===== src/rtl/pes_mul_pkg.sv =====
// Shared definitions for the multiplier arbiter and the multiplier wrapper:
// default sizes, the requester tag carried beside the multiplier pipeline.
package pes_mul_pkg;

  localparam int NREQ_DEF    = 4;
  localparam int DATA_W_DEF  = 32;
  localparam int MUL_LAT_DEF = 4;
  localparam int TAG_W       = $clog2(NREQ_DEF);

  typedef struct packed {
    logic             valid;
    logic [TAG_W-1:0] id;
  } tag_t;

  // Counter width able to hold MUL_LAT+1 outstanding operations.
  function automatic int inflight_w(input int lat);
    return $clog2(lat + 2);
  endfunction

endpackage


===== src/rtl/pes_mul_arbiter_if.sv =====
// Requester, response and multiplier-side signals of pes_mul_arbiter.
// slave = arbiter side, master = the environment (requesters + multiplier).
interface pes_mul_arbiter_if
  import pes_mul_pkg::*;
#(
  parameter int NREQ    = NREQ_DEF,
  parameter int DATA_W  = DATA_W_DEF,
  parameter int MUL_LAT = MUL_LAT_DEF
);
  localparam int INF_W = inflight_w(MUL_LAT);

  logic [NREQ-1:0]        req_valid;
  logic [NREQ-1:0]        req_ready;
  logic [NREQ*DATA_W-1:0] req_a;
  logic [NREQ*DATA_W-1:0] req_b;
  logic [NREQ-1:0]        rsp_valid;
  logic [DATA_W-1:0]      rsp_data;
  logic [DATA_W-1:0]      mul_a;
  logic [DATA_W-1:0]      mul_b;
  logic [DATA_W-1:0]      mul_f;
  logic [INF_W-1:0]       inflight;

  modport slave (
    input  req_valid, req_a, req_b, mul_f,
    output req_ready, rsp_valid, rsp_data, mul_a, mul_b, inflight
  );

  modport master (
    output req_valid, req_a, req_b, mul_f,
    input  req_ready, rsp_valid, rsp_data, mul_a, mul_b, inflight
  );

endinterface


===== src/rtl/pes_rr_arbiter.sv =====
// Round-robin picker: first set request at or after ptr (wrapping), returned
// as a one-hot grant plus its index.
module pes_rr_arbiter
  import pes_mul_pkg::*;
#(
  parameter int NREQ = NREQ_DEF
) (
  input  logic [NREQ-1:0]  req,
  input  logic [TAG_W-1:0] ptr,
  output logic [NREQ-1:0]  grant,
  output logic [TAG_W-1:0] idx,
  output logic             any
);

  always_comb begin
    grant = '0;
    idx   = '0;
    any   = 1'b0;
    for (int off = 0; off < NREQ; off++) begin
      logic [TAG_W-1:0] sel;
      sel = TAG_W'((int'(ptr) + off) % NREQ);
      if (!any && req[sel]) begin
        any = 1'b1;
        idx = sel;
      end
    end
    if (any) grant[idx] = 1'b1;
  end

endmodule


===== src/rtl/pes_mul_arbiter.sv =====
// Shares one fixed-latency pipelined multiplier between NREQ requesters and
// routes each product back to its issuer. Option: PES_MULARB_PRIO0_EN.
module pes_mul_arbiter
  import pes_mul_pkg::*;
#(
  parameter int NREQ    = NREQ_DEF,
  parameter int DATA_W  = DATA_W_DEF,
  parameter int MUL_LAT = MUL_LAT_DEF
) (
  input logic              clk,
  input logic              rst,
  pes_mul_arbiter_if.slave bus
);

  localparam int INF_W = inflight_w(MUL_LAT);

  logic [NREQ-1:0]   rr_req, rr_grant, grant, rsp_vec;
  logic [TAG_W-1:0]  rr_idx, gidx, ptr_reg;
  logic              rr_any, any, hs, adv_ptr, rsp_hit;
  logic [DATA_W-1:0] sel_a, sel_b, mul_a_reg, mul_b_reg;
  logic [INF_W-1:0]  inflight_reg;
  tag_t              tag_reg [MUL_LAT+1];
  tag_t              last;

  pes_rr_arbiter #(.NREQ(NREQ)) u_rr (
    .req   (rr_req),
    .ptr   (ptr_reg),
    .grant (rr_grant),
    .idx   (rr_idx),
    .any   (rr_any)
  );

`ifdef PES_MULARB_PRIO0_EN
  // Requester 0 bypasses the rotation; only grants to 1..NREQ-1 move the pointer.
  assign rr_req = {bus.req_valid[NREQ-1:1], 1'b0};

  always_comb begin
    grant = rr_grant;
    gidx  = rr_idx;
    any   = rr_any;
    if (bus.req_valid[0]) begin
      grant = {{(NREQ-1){1'b0}}, 1'b1};
      gidx  = '0;
      any   = 1'b1;
    end
  end

  assign adv_ptr = hs && !bus.req_valid[0];
`else
  assign rr_req  = bus.req_valid;
  assign grant   = rr_grant;
  assign gidx    = rr_idx;
  assign any     = rr_any;
  assign adv_ptr = hs;
`endif

  // Grant only ever selects a valid requester, so any grant is a handshake.
  assign hs            = !rst && any;
  assign bus.req_ready = rst ? '0 : grant;

  always_comb begin
    sel_a = '0;
    sel_b = '0;
    for (int i = 0; i < NREQ; i++) begin
      if (grant[i]) begin
        sel_a = bus.req_a[i*DATA_W +: DATA_W];
        sel_b = bus.req_b[i*DATA_W +: DATA_W];
      end
    end
  end

  always_ff @(posedge clk) begin
    if (rst) begin
      ptr_reg      <= '0;
      mul_a_reg    <= '0;
      mul_b_reg    <= '0;
      inflight_reg <= '0;
    end else begin
      if (hs) begin
        mul_a_reg <= sel_a;
        mul_b_reg <= sel_b;
      end
      if (adv_ptr) ptr_reg <= (gidx == TAG_W'(NREQ-1)) ? '0 : gidx + TAG_W'(1);
      case ({hs, rsp_hit})
        2'b10:   inflight_reg <= inflight_reg + INF_W'(1);
        2'b01:   inflight_reg <= inflight_reg - INF_W'(1);
        default: inflight_reg <= inflight_reg;
      endcase
    end
  end

  // Stage 0 sits beside mul_a/mul_b; stages 1..MUL_LAT track the multiplier,
  // so the last stage lines up with mul_f.
  always_ff @(posedge clk) begin
    if (rst) begin
      for (int i = 0; i <= MUL_LAT; i++) tag_reg[i] <= '0;
    end else begin
      tag_reg[0] <= '{valid: hs, id: gidx};
      for (int i = 1; i <= MUL_LAT; i++) tag_reg[i] <= tag_reg[i-1];
    end
  end

  assign last    = tag_reg[MUL_LAT];
  assign rsp_hit = !rst && last.valid;

  for (genvar gi = 0; gi < NREQ; gi++) begin : g_rsp
    assign rsp_vec[gi] = rsp_hit && (last.id == TAG_W'(gi));
  end

  assign bus.rsp_valid = rsp_vec;
  assign bus.rsp_data  = bus.mul_f;
  assign bus.mul_a     = mul_a_reg;
  assign bus.mul_b     = mul_b_reg;
  assign bus.inflight  = inflight_reg;

endmodule


===== src/flat_wrapper.sv =====
// flat-port wrapper written by rule: the top's interface ports become plain ports
module pes_mul_arbiter_flat import pes_mul_pkg::*;
#(
  parameter int NREQ    = NREQ_DEF,
  parameter int DATA_W  = DATA_W_DEF,
  parameter int MUL_LAT = MUL_LAT_DEF
)
  (clk, rst, bus_req_valid, bus_req_a, bus_req_b, bus_mul_f, bus_req_ready, bus_rsp_valid, bus_rsp_data, bus_mul_a, bus_mul_b, bus_inflight);
  pes_mul_arbiter_if #(.NREQ(NREQ), .DATA_W(DATA_W), .MUL_LAT(MUL_LAT)) bus_i ();
  input logic clk;
  input logic rst;
  input wire logic [$bits(bus_i.req_valid)-1:0] bus_req_valid;
  input wire logic [$bits(bus_i.req_a)-1:0] bus_req_a;
  input wire logic [$bits(bus_i.req_b)-1:0] bus_req_b;
  input wire logic [$bits(bus_i.mul_f)-1:0] bus_mul_f;
  output wire logic [$bits(bus_i.req_ready)-1:0] bus_req_ready;
  output wire logic [$bits(bus_i.rsp_valid)-1:0] bus_rsp_valid;
  output wire logic [$bits(bus_i.rsp_data)-1:0] bus_rsp_data;
  output wire logic [$bits(bus_i.mul_a)-1:0] bus_mul_a;
  output wire logic [$bits(bus_i.mul_b)-1:0] bus_mul_b;
  output wire logic [$bits(bus_i.inflight)-1:0] bus_inflight;
  assign bus_i.req_valid = bus_req_valid;
  assign bus_i.req_a = bus_req_a;
  assign bus_i.req_b = bus_req_b;
  assign bus_i.mul_f = bus_mul_f;
  assign bus_req_ready = bus_i.req_ready;
  assign bus_rsp_valid = bus_i.rsp_valid;
  assign bus_rsp_data = bus_i.rsp_data;
  assign bus_mul_a = bus_i.mul_a;
  assign bus_mul_b = bus_i.mul_b;
  assign bus_inflight = bus_i.inflight;
  pes_mul_arbiter #(.NREQ(NREQ), .DATA_W(DATA_W), .MUL_LAT(MUL_LAT)) u_core (.clk(clk), .rst(rst), .bus(bus_i));
endmodule

===== config.mk =====
export PLATFORM = ihp-sg13g2
export DESIGN_NAME = pes_mul_arbiter_flat
export DESIGN_NICKNAME = d
export VERILOG_FILES = /design/src/rtl/pes_mul_pkg.sv /design/src/rtl/pes_mul_arbiter_if.sv /design/src/rtl/pes_rr_arbiter.sv /design/src/rtl/pes_mul_arbiter.sv /design/src/flat_wrapper.sv
export SDC_FILE = /design/constraint.sdc
export NUM_CORES = 1
export LEC_CHECK = 0
export BUFFER_PORTS_ARGS = -buffer_cell sg13g2_buf_4
export CAP_MARGIN = 20
export CORE_UTILIZATION = 30
export DETAILED_ROUTE_END_ITERATION = 16
export PLACE_DENSITY = 0.67
export RECOVER_POWER = 50
export SKIP_LAST_GASP = 1
export SLEW_MARGIN = 20
export SYNTH_ARGS = -nofsm -noshare
export SYNTH_HDL_FRONTEND = slang
export SYNTH_SLANG_ARGS = --single-unit

===== constraint.sdc =====
create_clock -name clk -period 3.3 [get_ports clk]
set_input_delay 0.495 -clock clk [delete_from_list [all_inputs] [get_ports clk]]
set_output_delay 0.495 -clock clk [all_outputs]
set_load 0.02 [all_outputs]

==> results.md, run 1 <==
- Initial antenna violation count: 0
- Cells after Synth: 511
- Core area: 29,400 um2
- Final Util: 48.6%
- Metal4 WL: 336 um
- Unrepaired setup endpoints after global routing: no
- Max_cap viols: 0
- Status: finished, violations left
- CTS resizes: 0
- DR vias: 5,341
- Vias in the first global route: 5,824
- Syn Area/Cell: 17.6 um2
- Cts bufs inserted: 17
- Routed length on Metal2: 14,100 um
- Min Clock Period, post-route: 1.99 ns
- Ranking of synthesized cells by area: dfrbpq_1 (46%), a221oi_1 (21%), a22oi_1 (7.8%), inv_1 (4.3%), buf_1 (4.2%)
- Wirelength per Cell: 31.3 um
- Final net count: 1,232
- Fmax: 504 MHz
- Area of the multi-input gates: 3270 um2
- First-pass GRT wire length: 42,900 um
- Largest net degree at the start of global routing: 17
- Die Width: 208 um
- Detail-routed via count per cell: 5.63
- Final Skew: 0.00294 ns
- RR Startpoint: u_core.ptr_reg[1]
- ANT cells: 0
- Worst min-delay path startpoint: u_core.tag_reg[0][0]
- CP Max Fanout: 8
- Fin. Hold Viols: 0
- Post-CTS setup buffers: 0
- Area delta synth->final: 59.0%
- Detailed Route Iter0 Violations: 304
- # clock sinks: 84
- Lkg Pwr: 1050 nW
- Die Height: 208 um
- Clock root cell: buf_8
- Min-Delay Path Class: reg -> reg
- Insertion delay to the later sink of the worst-skew pair: 0.30 ns
- Worst-path clk slew: 0.03 ns
- Startpoint types: input pin
- H-tree levels: 4
- Post-Route WL: 29,600 um
- Ys Warns: 2
- Max IR drop VDD: 2250 uV
- WL Metal3: 15,200 um
- Period utilisation layout: 60.2%
- Clk buf depth: 2
- Yosys top cell by area: dfrbpq_1
- Slew HR: 65.5%
- Distinct cells, synth: 28
- Post-synthesis register bit count: 84
- Post-synth top area share: 45.8%
- Total Negative Setup Slacks: 0 ns
- Share of cells above drive strength 1: 32.8%
- GRT Util Overall: 8.97%
- # IOs: 401
- Final ANT Viol Nets: 0
- Failing checks: max-fanout violations
- CTS Hold Bufs: 0
- Final setup viols: 0
- Row Count: 45
- Pins Over Slew Limit: 0
- Sequential fraction of the synthesis area: 45.8%
- Die ar.: 43,300 um2
- Synth top cells by count: a221oi_1 (130), dfrbpq_1 (84), inv_1 (71)
- Netlist Area Pre-Place: 8990 um2
- Most numerous cell in the Yosys netlist: a221oi_1
- Crit. Startpoint: bus_req_valid[0]
- Fill count: 1,756
- CTS tree: built
- Pwr dens: 226 nW/um2
- Worst Path Arrival: 2.14 ns
- Crit. End Element: flip-flop
- Final estimated routing congestion in global placement: 0.607
- Worst Path Class, Setup: in -> reg
- FF+latch area: 4120 um2
- 1st-pass router iterations: 4
- Post-synth top flop: dfrbpq_1
- Starting Density: 30.6%
- Max-fanout violation count: 1
- PortBufs: 336
- Half-perimeter wire length after placement: 25,400 um
- N_taps: 0
- CP Data Required Time: 3.46 ns
- Post-route DRC: 0
- Slew @ Worst Pin: 0.864 ns
- Total gr overflow: 0
per-stage QoR:
stage          area (um2)  setup slack [ns]  std cells  total power [mW]  hold slack, ns
3_3_place_gp        13800              1.34        919              2.21           0.248
2_1_floorplan        9590              1.63        594              1.93           0.246
6_report            14300              1.31        948              3.23           0.255
4_1_cts             14700              1.39        948              3.31           0.246
3_5_place_dp        13800              1.29        919              2.22           0.248
5_1_grt             14300              1.07        948              3.36           0.254
where the power goes:
part / switching (mW) / internal [mW]
clock: 0.338 / 0.736
combinational: 0.305 / 0.307
sequential: 0.0335 / 1.51
cell usage in the layout (no fill, tap or decap), types with 3 or more instances in the layout:
master | synthesis | final
buf_4 | 7 | 287
buf_16 | 7 | 16
dfrbpq_1 | 84 | 84
nor3_1 | 4 | 4
nand2b_1 | 5 | 5
buf_1 | 52 | 125
xnor2_1 | 3 | 3
a21oi_1 | 6 | 6
nor2b_1 | 16 | 16
tiehi | 1 | 84
a221oi_1 | 130 | 130
inv_1 | 71 | 83
a22oi_1 | 65 | 65
o21ai_1 | 7 | 7
nor2_1 | 16 | 16
layout make-up:
class | count | area share (%)
Sequential cell | 84 | 28.8
Timing Repair Buffer | 414 | 35.6
Clock inverter | 12 | 0.457
Multi-Input combinational cell | 266 | 22.9
Clock buffer | 17 | 5.24
Tie cell | 84 | 4.27
Inverter | 71 | 2.70
cells by family (layout without fill, tap and decap cells):
family	after synthesis	in the layout	synth area share (%)
XOR/XNOR	4	4	0.646
AND/OR/NAND/NOR	51	51	5.21
buffers and inverters	160	514	17.6
flip-flops	84	84	45.8
other	1	84	0.0808
multiplexers	1	1	0.202
AO/OA/AOI/OAI	210	210	30.5
final timing paths:
path	to	slack [ns]	cells past startpoint
worst max-delay path	u_core.bus.mul_b[17]	1.31	7
worst min-delay path	u_core.tag_reg[0][3]	0.25	1
worst max register to register	u_core.bus.mul_b[16]	1.58	9
worst min register to register	u_core.tag_reg[0][3]	0.25	1
per-layer routing:
layer   up-vias  part of all wire, %  track usage (%)
Metal3       72                   51             16.0
Metal2     2471                   48             20.2
Metal4        0                  1.1           0.0205
Metal1     2798                    -                -
Metal5        -                    0                0
critical path, stage by stage:
cell and delay (ns):
buf_4 0.08, nor4_1 0.70, buf_1 0.29, buf_1 0.18, buf_1 0.17, a221oi_1 0.09, a221oi_1 0.14
No activity file was read; power rests on OpenSTA's default activity.
==> run 2: changes to the inputs <==
Clock period 3.3 ns to 2 ns, I/O delays scaled along.
==> results.md, run 2 (synthesized netlist as in run 1, its figures left out) <==
- Status: finished, violations left
- Failing checks: max-fanout violations
- Fin. Hold Viols: 0 (unchanged)
- First-pass GRT wire length: 43,500 um (+1.3%)
- Die Height: 208 um (unchanged)
- Sw Pwr: 1.12 mW (+65%)
- Slew @ Worst Pin: 0.303 ns (-0.561 ns)
- Worst Path Class, Setup: reg -> out
- # IOs: 401 (unchanged)
- Row Count: 45 (unchanged)
- Switching Share: 20.9% (-0.030 points)
- 1st-pass router iterations: 4 (unchanged)
- Initial antenna violation count: 0 (unchanged)
- Worst-path clk slew: 0.03 ns (about the same)
- Die ar.: 43,300 um2 (unchanged)
- Share of cells above drive strength 1: 33.5% (+0.67 points)
- Final Skew: 0.00205 ns (-0.000885 ns)
- Crit path cell chain: buf_1 > inv_1 > a221oi_1 > nand2b_1 > nor2_1 > buf_4
- Total gr overflow: 0 (unchanged)
- # clock sinks: 84 (unchanged)
- Slew HR: 87.9% (+22 points)
- CP Max Fanout: 8 (unchanged)
- Unrepaired setup endpoints after global routing: no
- Detail-routed via count per cell: 5.62 (-0.29%)
- N_taps: 0 (unchanged)
- Sequential share of power: 47.6% (-0.2 points)
- Placed cells: 933 (+1.5%)
- Clock root cell: buf_8
- Pwr dens: 370 nW/um2 (+64%)
- Area delta synth->final: 60.9%
- Worst Path Arrival: 1.46 ns (-0.68 ns)
- Insertion delay to the later sink of the worst-skew pair: 0.29 ns (about the same)
- Commonest non-fill, non-tap cell in the layout: buf_4
- H-tree levels: 4 (unchanged)
- Fmax: 568 MHz
- Crit. End Element: output pin
- Combinational Power Share: 19.4% (+0.5 points)
- Crit path max-delay family: buffers and inverters
- DR vias: 5,404 (+1.2%)
- Max-fanout violation count: 1 (unchanged)
- Period utilisation layout: 88.1%
- Starting Density: 30.6% (unchanged)
- Pins Over Slew Limit: 0 (unchanged)
- Post-Route WL: 29,900 um (+1.0%)
- Min Clock Period, post-route: 1.76 ns
- P_int: 4.23 mW (+66%)
- Half-perimeter wire length after placement: 25,800 um (+1.6%)
- Min-Delay Path Class: in -> reg
- Most frequent cells in the layout: buf_4 (288), a221oi_1 (130), buf_1 (129), dfrbpq_1 (84), tiehi (84)
- Max_cap viols: 0 (unchanged)
- Clock network power share: 33.0% (-0.3 points)
- Final estimated routing congestion in global placement: 0.605 (-0.36%)
- Vias in the first global route: 5,904 (+1.4%)
- ANT cells: 0 (unchanged)
- Final ANT Viol Nets: 0 (unchanged)
- Buf/Inv on CP: 3 (-1)
- Wirelength per Cell: 31.1 um (-0.47%)
- Lkg Pwr: 1040 nW (-0.77%)
- Final net count: 1,246 (+1.1%)
- Die Width: 208 um (unchanged)
- Non-Filler Instances: 962 (+1.5%)
- Post-route DRC: 0 (unchanged)
- CTS resizes: 0 (unchanged)
- Slowest cell on the critical path: a221oi_1
- Clk buf depth: 2 (unchanged)
- CP Data Required Time: 1.70 ns (-1.76 ns)
- GRT Util Overall: 9.06% (+0.084 points)
- Core area: 29,400 um2 (unchanged)
- CTS Hold Bufs: 0 (unchanged)
- Startpoint types: flip-flop
- CTS tree: built
- Cts bufs inserted: 17 (unchanged)
- Final setup viols: 0 (unchanged)
- Detailed Route Iter0 Violations: 300 (-1.3%)
- CP peak stage delay: 0.30 ns (-0.40 ns)
- Post-CTS setup buffers: 0 (unchanged)
- PortBufs: 336 (unchanged)
- Largest net degree at the start of global routing: 17 (unchanged)
- Max IR drop VDD: 5270 uV (+130%)
- Total Negative Setup Slacks: 0 ns (unchanged)
[run 2: cell type report]
class	instances	area [um2]
clock buffers	17	749
clock inverters	12	65.3
fillers	1744	14900
inverters	71	386
multi-input cells	266	3280
flip-flops and latches	84	4120
tie cells	84	610
repair buffers	428	5250
[run 2: worst paths after layout]
check	startpoint	end	slack, ns	depth (start not counted)
setup reg to reg	u_core.ptr_reg[1]	u_core.bus.mul_b[19]	0.52	8
setup / recovery	u_core.ptr_reg[1]	bus_req_ready[3]	0.24	6
hold / removal	bus_req_a[83]	u_core.bus.mul_a[19]	0.22	3
hold reg to reg	u_core.tag_reg[0][3]	u_core.tag_reg[0][6]	0.26	1
[run 2: tightest hold or removal path, cell delays in order]
cell and delay [ns]:
buf_4 0.06, a22oi_1 0.06, a221oi_1 0.07
[run 2: per-layer routing]
| metal | share of wire, % | up-vias | GRT usage (%) | wire, um |
|---|---|---|---|---|
| Metal1 | - | 2825 | - | - |
| Metal2 | 47 | 2498 | 20.0 | 14000 |
| Metal3 | 52 | 81 | 16.5 | 15400 |
| Metal4 | 1.6 | 0 | 0.0205 | 477 |
| Metal5 | 0 | - | 0 | 0 |
[run 2: metrics by stage]
step / util, % / area (um2) / power (mW) / setup slack (ns) / hold slack [ns]
5_1_grt: 49.2 / 14500 / 5.57 / 0.0963 / 0.208
3_5_place_dp: 47.7 / 14000 / 3.69 / 0.470 / 0.250
3_3_place_gp: 47.7 / 14000 / 3.68 / 0.449 / 0.247
6_report: 49.2 / 14500 / 5.35 / 0.239 / 0.221
2_1_floorplan: - / 9590 / 3.18 / 0.719 / 0.246
4_1_cts: 50.5 / 14800 / 5.48 / 0.226 / 0.173
[run 2: power groups by stage]
| stage | clock (mW) | combinational [mW] | sequential, mW |
|---|---|---|---|
| floorplan | 0 | 0.538 | 2.65 |
| global placement | 0 | 1.11 | 2.57 |
| detailed placement | 0 | 1.11 | 2.58 |
| CTS | 1.81 | 1.11 | 2.56 |
| global route | 1.88 | 1.13 | 2.56 |
| finish | 1.77 | 1.04 | 2.55 |
==> run 3: changes to the inputs <==
Settings changed: ABC_AREA set to 1, PLACE_DENSITY 0.67 to 0.64.
==> results.md, run 3 <==
- Status: finished, violations left
- Failing checks: max-fanout violations
- GRT Util Overall: 9.15% (+0.093 points)
- Most frequent cells in the layout: buf_4 (290), nand2_1 (169), buf_1 (156), a21oi_1 (134), nand3_1 (132)
- Initial antenna violation count: 0 (unchanged)
- Final net count: 1,581 (+27%)
- ANT cells: 0 (unchanged)
- # IOs: 401 (unchanged)
- First-pass GRT wire length: 52,000 um (+19%)
- Wirelength per Cell: 27.1 um (-13%)
- Largest net degree at the start of global routing: 17 (unchanged)
- RR Endpoint: u_core.bus.mul_b[17]
- Half-perimeter wire length after placement: 30,100 um (+17%)
- Post-Route WL: 35,100 um (+17%)
- Min Clock Period, post-route: 1.86 ns (+0.0967 ns)
- Total Negative Setup Slacks: 0 ns (unchanged)
- Pins Over Slew Limit: 0 (unchanged)
- 1st-pass router iterations: 4 (unchanged)
- Area delta synth->final: 53.8%
- Cells after Synth: 822 (+61%)
- Core area: 35,000 um2 (+19%)
- Row Count: 49 (+8.9%)
- Crit. End Element: output pin
- Post-route DRC: 0 (unchanged)
- Synth top cells by count: nand2_1 (170), a21oi_1 (134), nand3_1 (132)
- WL Metal3: 16,600 um (+7.7%)
- RR Startpoint: u_core.ptr_reg[0]
- Metal4 WL: 480 um (+0.63%)
- Lkg Pwr: 1260 nW (+21%)
- Yosys top cell by area: dfrbpq_1
- WHS Path Cells: 3 (unchanged)
- Min-Delay Path Class: in -> reg
- Worst Path Class, Setup: reg -> out
- Vias in the first global route: 7,278 (+23%)
- Final ANT Viol Nets: 0 (unchanged)
- Max_cap viols: 0 (unchanged)
- Die Height: 225 um (+7.9%)
- Slew @ Worst Pin: 0.273 ns (-0.0300 ns)
- Netlist Area Pre-Place: 10,800 um2 (+20%)
- Die ar.: 50,400 um2 (+16%)
- Die Width: 225 um (+7.9%)
- Startpoint types: flip-flop
- N_taps: 0 (unchanged)
- Worst Path Arrival: 1.56 ns (+0.10 ns)
- Final total power: 10.3 mW (+92%)
- Detailed Route Iter0 Violations: 248 (-17%)
- Max-fanout violation count: 1 (unchanged)
- Worst min-delay path startpoint: bus_req_a[29]
- DR vias: 6,859 (+27%)
- Pwr dens: 622 nW/um2 (+68%)
- Slew HR: 89.1% (+1.2 points)
- R2R Setup Slk: 0.18 ns (-0.34 ns)
- Most numerous cell in the Yosys netlist: nand2_1
- CP Data Required Time: 1.70 ns (about the same)
- Total gr overflow: 0 (unchanged)
- End of the worst hold path: u_core.bus.mul_a[29]
- PortBufs: 336 (unchanged)
- Fill count: 2,213 (+27%)
- Insertion delay to the later sink of the worst-skew pair: 0.30 ns (about the same)
- Clk buf depth: 2 (unchanged)
- Detail-routed via count per cell: 5.29 (-5.9%)
- CP Max Fanout: 8 (unchanged)
- Syn Area/Cell: 13.1 um2 (-25%)
- Post-Place Worst Slack: 0.0313 ns (-0.439 ns)
- CTS tree: built
- Sequential fraction of the synthesis area: 38.2% (-7.6 points)
- Worst setup margin: 0.142 ns (-0.0967 ns)
- # clock sinks: 84 (unchanged)
- Post-synth top flop: dfrbpq_1
- Final Skew: 0.00471 ns (+0.00265 ns)
- Distinct cells, synth: 25 (-11%)
- Clock root cell: buf_8
- Fmax: 538 MHz (-5.2%)
- Post-synthesis register bit count: 84 (unchanged)
- Ranking of synthesized cells by area: dfrbpq_1 (38%), nand2_1 (11%), a21oi_1 (11%), nand3_1 (11%), nor2b_1 (6.4%)
- Ys Warns: 2 (unchanged)
- Routed length on Metal2: 18,000 um (+28%)
- Unrepaired setup endpoints after global routing: yes
- R2R cell count: 16 (+8)
- Share of cells above drive strength 1: 26.3% (-7.2 points)
- H-tree levels: 4 (unchanged)
- Max IR drop VDD: 9780 uV (+86%)
- Post-synth top area share: 38.2% (-7.6 points)
- Period utilisation layout: 92.9% (+4.8 points)
- Worst-path clk slew: 0.03 ns (about the same)
- Commonest non-fill, non-tap cell in the layout: buf_4
- Fin. Hold Viols: 0 (unchanged)
- Final setup viols: 0 (unchanged)
- Starting Density: 30.8% (+0.18 points)
- Cts bufs inserted: 17 (unchanged)
- Final estimated routing congestion in global placement: 0.606 (+0.12%)
==> run 3: logic make-up after synthesis <==
kind of cell	synth area share [%]
simple gates	31.8
compound gates	17.4
buf+inv	12.2
flops	38.2
xor+xnor	0.269
other cells	0.0674
==> run 3: final cells by class <==
type / instances / area [um2] / area share [%]
Sequential cell: 84 / 4120 / 24.8
Inverter: 15 / 87.1 / 0.526
Clock buffer: 17 / 749 / 4.52
Tie cell: 84 / 610 / 3.68
Clock inverter: 12 / 65.3 / 0.394
Multi-Input combinational cell: 619 / 5350 / 32.3
Timing Repair Buffer: 466 / 5600 / 33.8
==> run 3: worst max path at each step <==
stage	from	end	slack (ns)	cells after the start
final	u_core.ptr_reg[0]	bus_req_ready[1]	0.14	11
after global routing	u_core.ptr_reg[0]	bus_req_ready[2]	-0.004	10
after CTS	u_core.ptr_reg[0]	bus_req_ready[2]	0.06	11
after detailed placement	u_core.ptr_reg[0]	u_core.bus.mul_b[20]	0.03	16
after global placement	u_core.ptr_reg[0]	u_core.bus.mul_b[13]	0.17	15
after floorplan	u_core.ptr_reg[0]	bus_req_ready[1]	0.45	9
==> run 3: metal layers <==
| layer | part of all wire (%) | vias up | track usage (%) |
|---|---|---|---|
| Metal2 | 51 | 3068 | 21.5 |
| Metal4 | 1.4 | 8 | 0.0347 |
| Metal5 | 0.12 | - | 0 |
| Metal1 | - | 3666 | - |
| Metal3 | 47 | 117 | 15.6 |
==> run 3: stage by stage <==
stage,hold slack [ns],util (%),cell area [um2],std cells
2_1_floorplan,0.246,-,11400,905
3_3_place_gp,0.248,45.9,16100,1263
3_5_place_dp,0.249,45.9,16100,1264
4_1_cts,0.189,48.3,16900,1294
5_1_grt,0.191,47.3,16600,1297
6_report,0.220,47.3,16600,1297
==> run 3: what timing repair did <==
action / in CTS / in global routing
gates resized for setup: 3 / 3
hold buffers: 0 / 0
setup buffers: 1 / 3
pin swaps: 1 / 2
setup endpoints to repair: 3 / 7
==> run 3: power by group <==
part           total [mW]  internal [mW]  switching (mW)
clock network        1.79           1.21           0.575
logic                5.29           2.15            3.14
registers            3.22           3.03           0.194
==> run 3: critical path, cell delays in order, from the launching register on <==
cell and delay (ns):
dfrbpq_2 0.23, buf_2 0.12, nand2_1 0.04, nand2_1 0.11
nand2_1 0.08, nand2_2 0.06, nor2_1 0.09, nor2_2 0.06
inv_1 0.04, nand2_2 0.13, nor3_1 0.14, buf_4 0.15
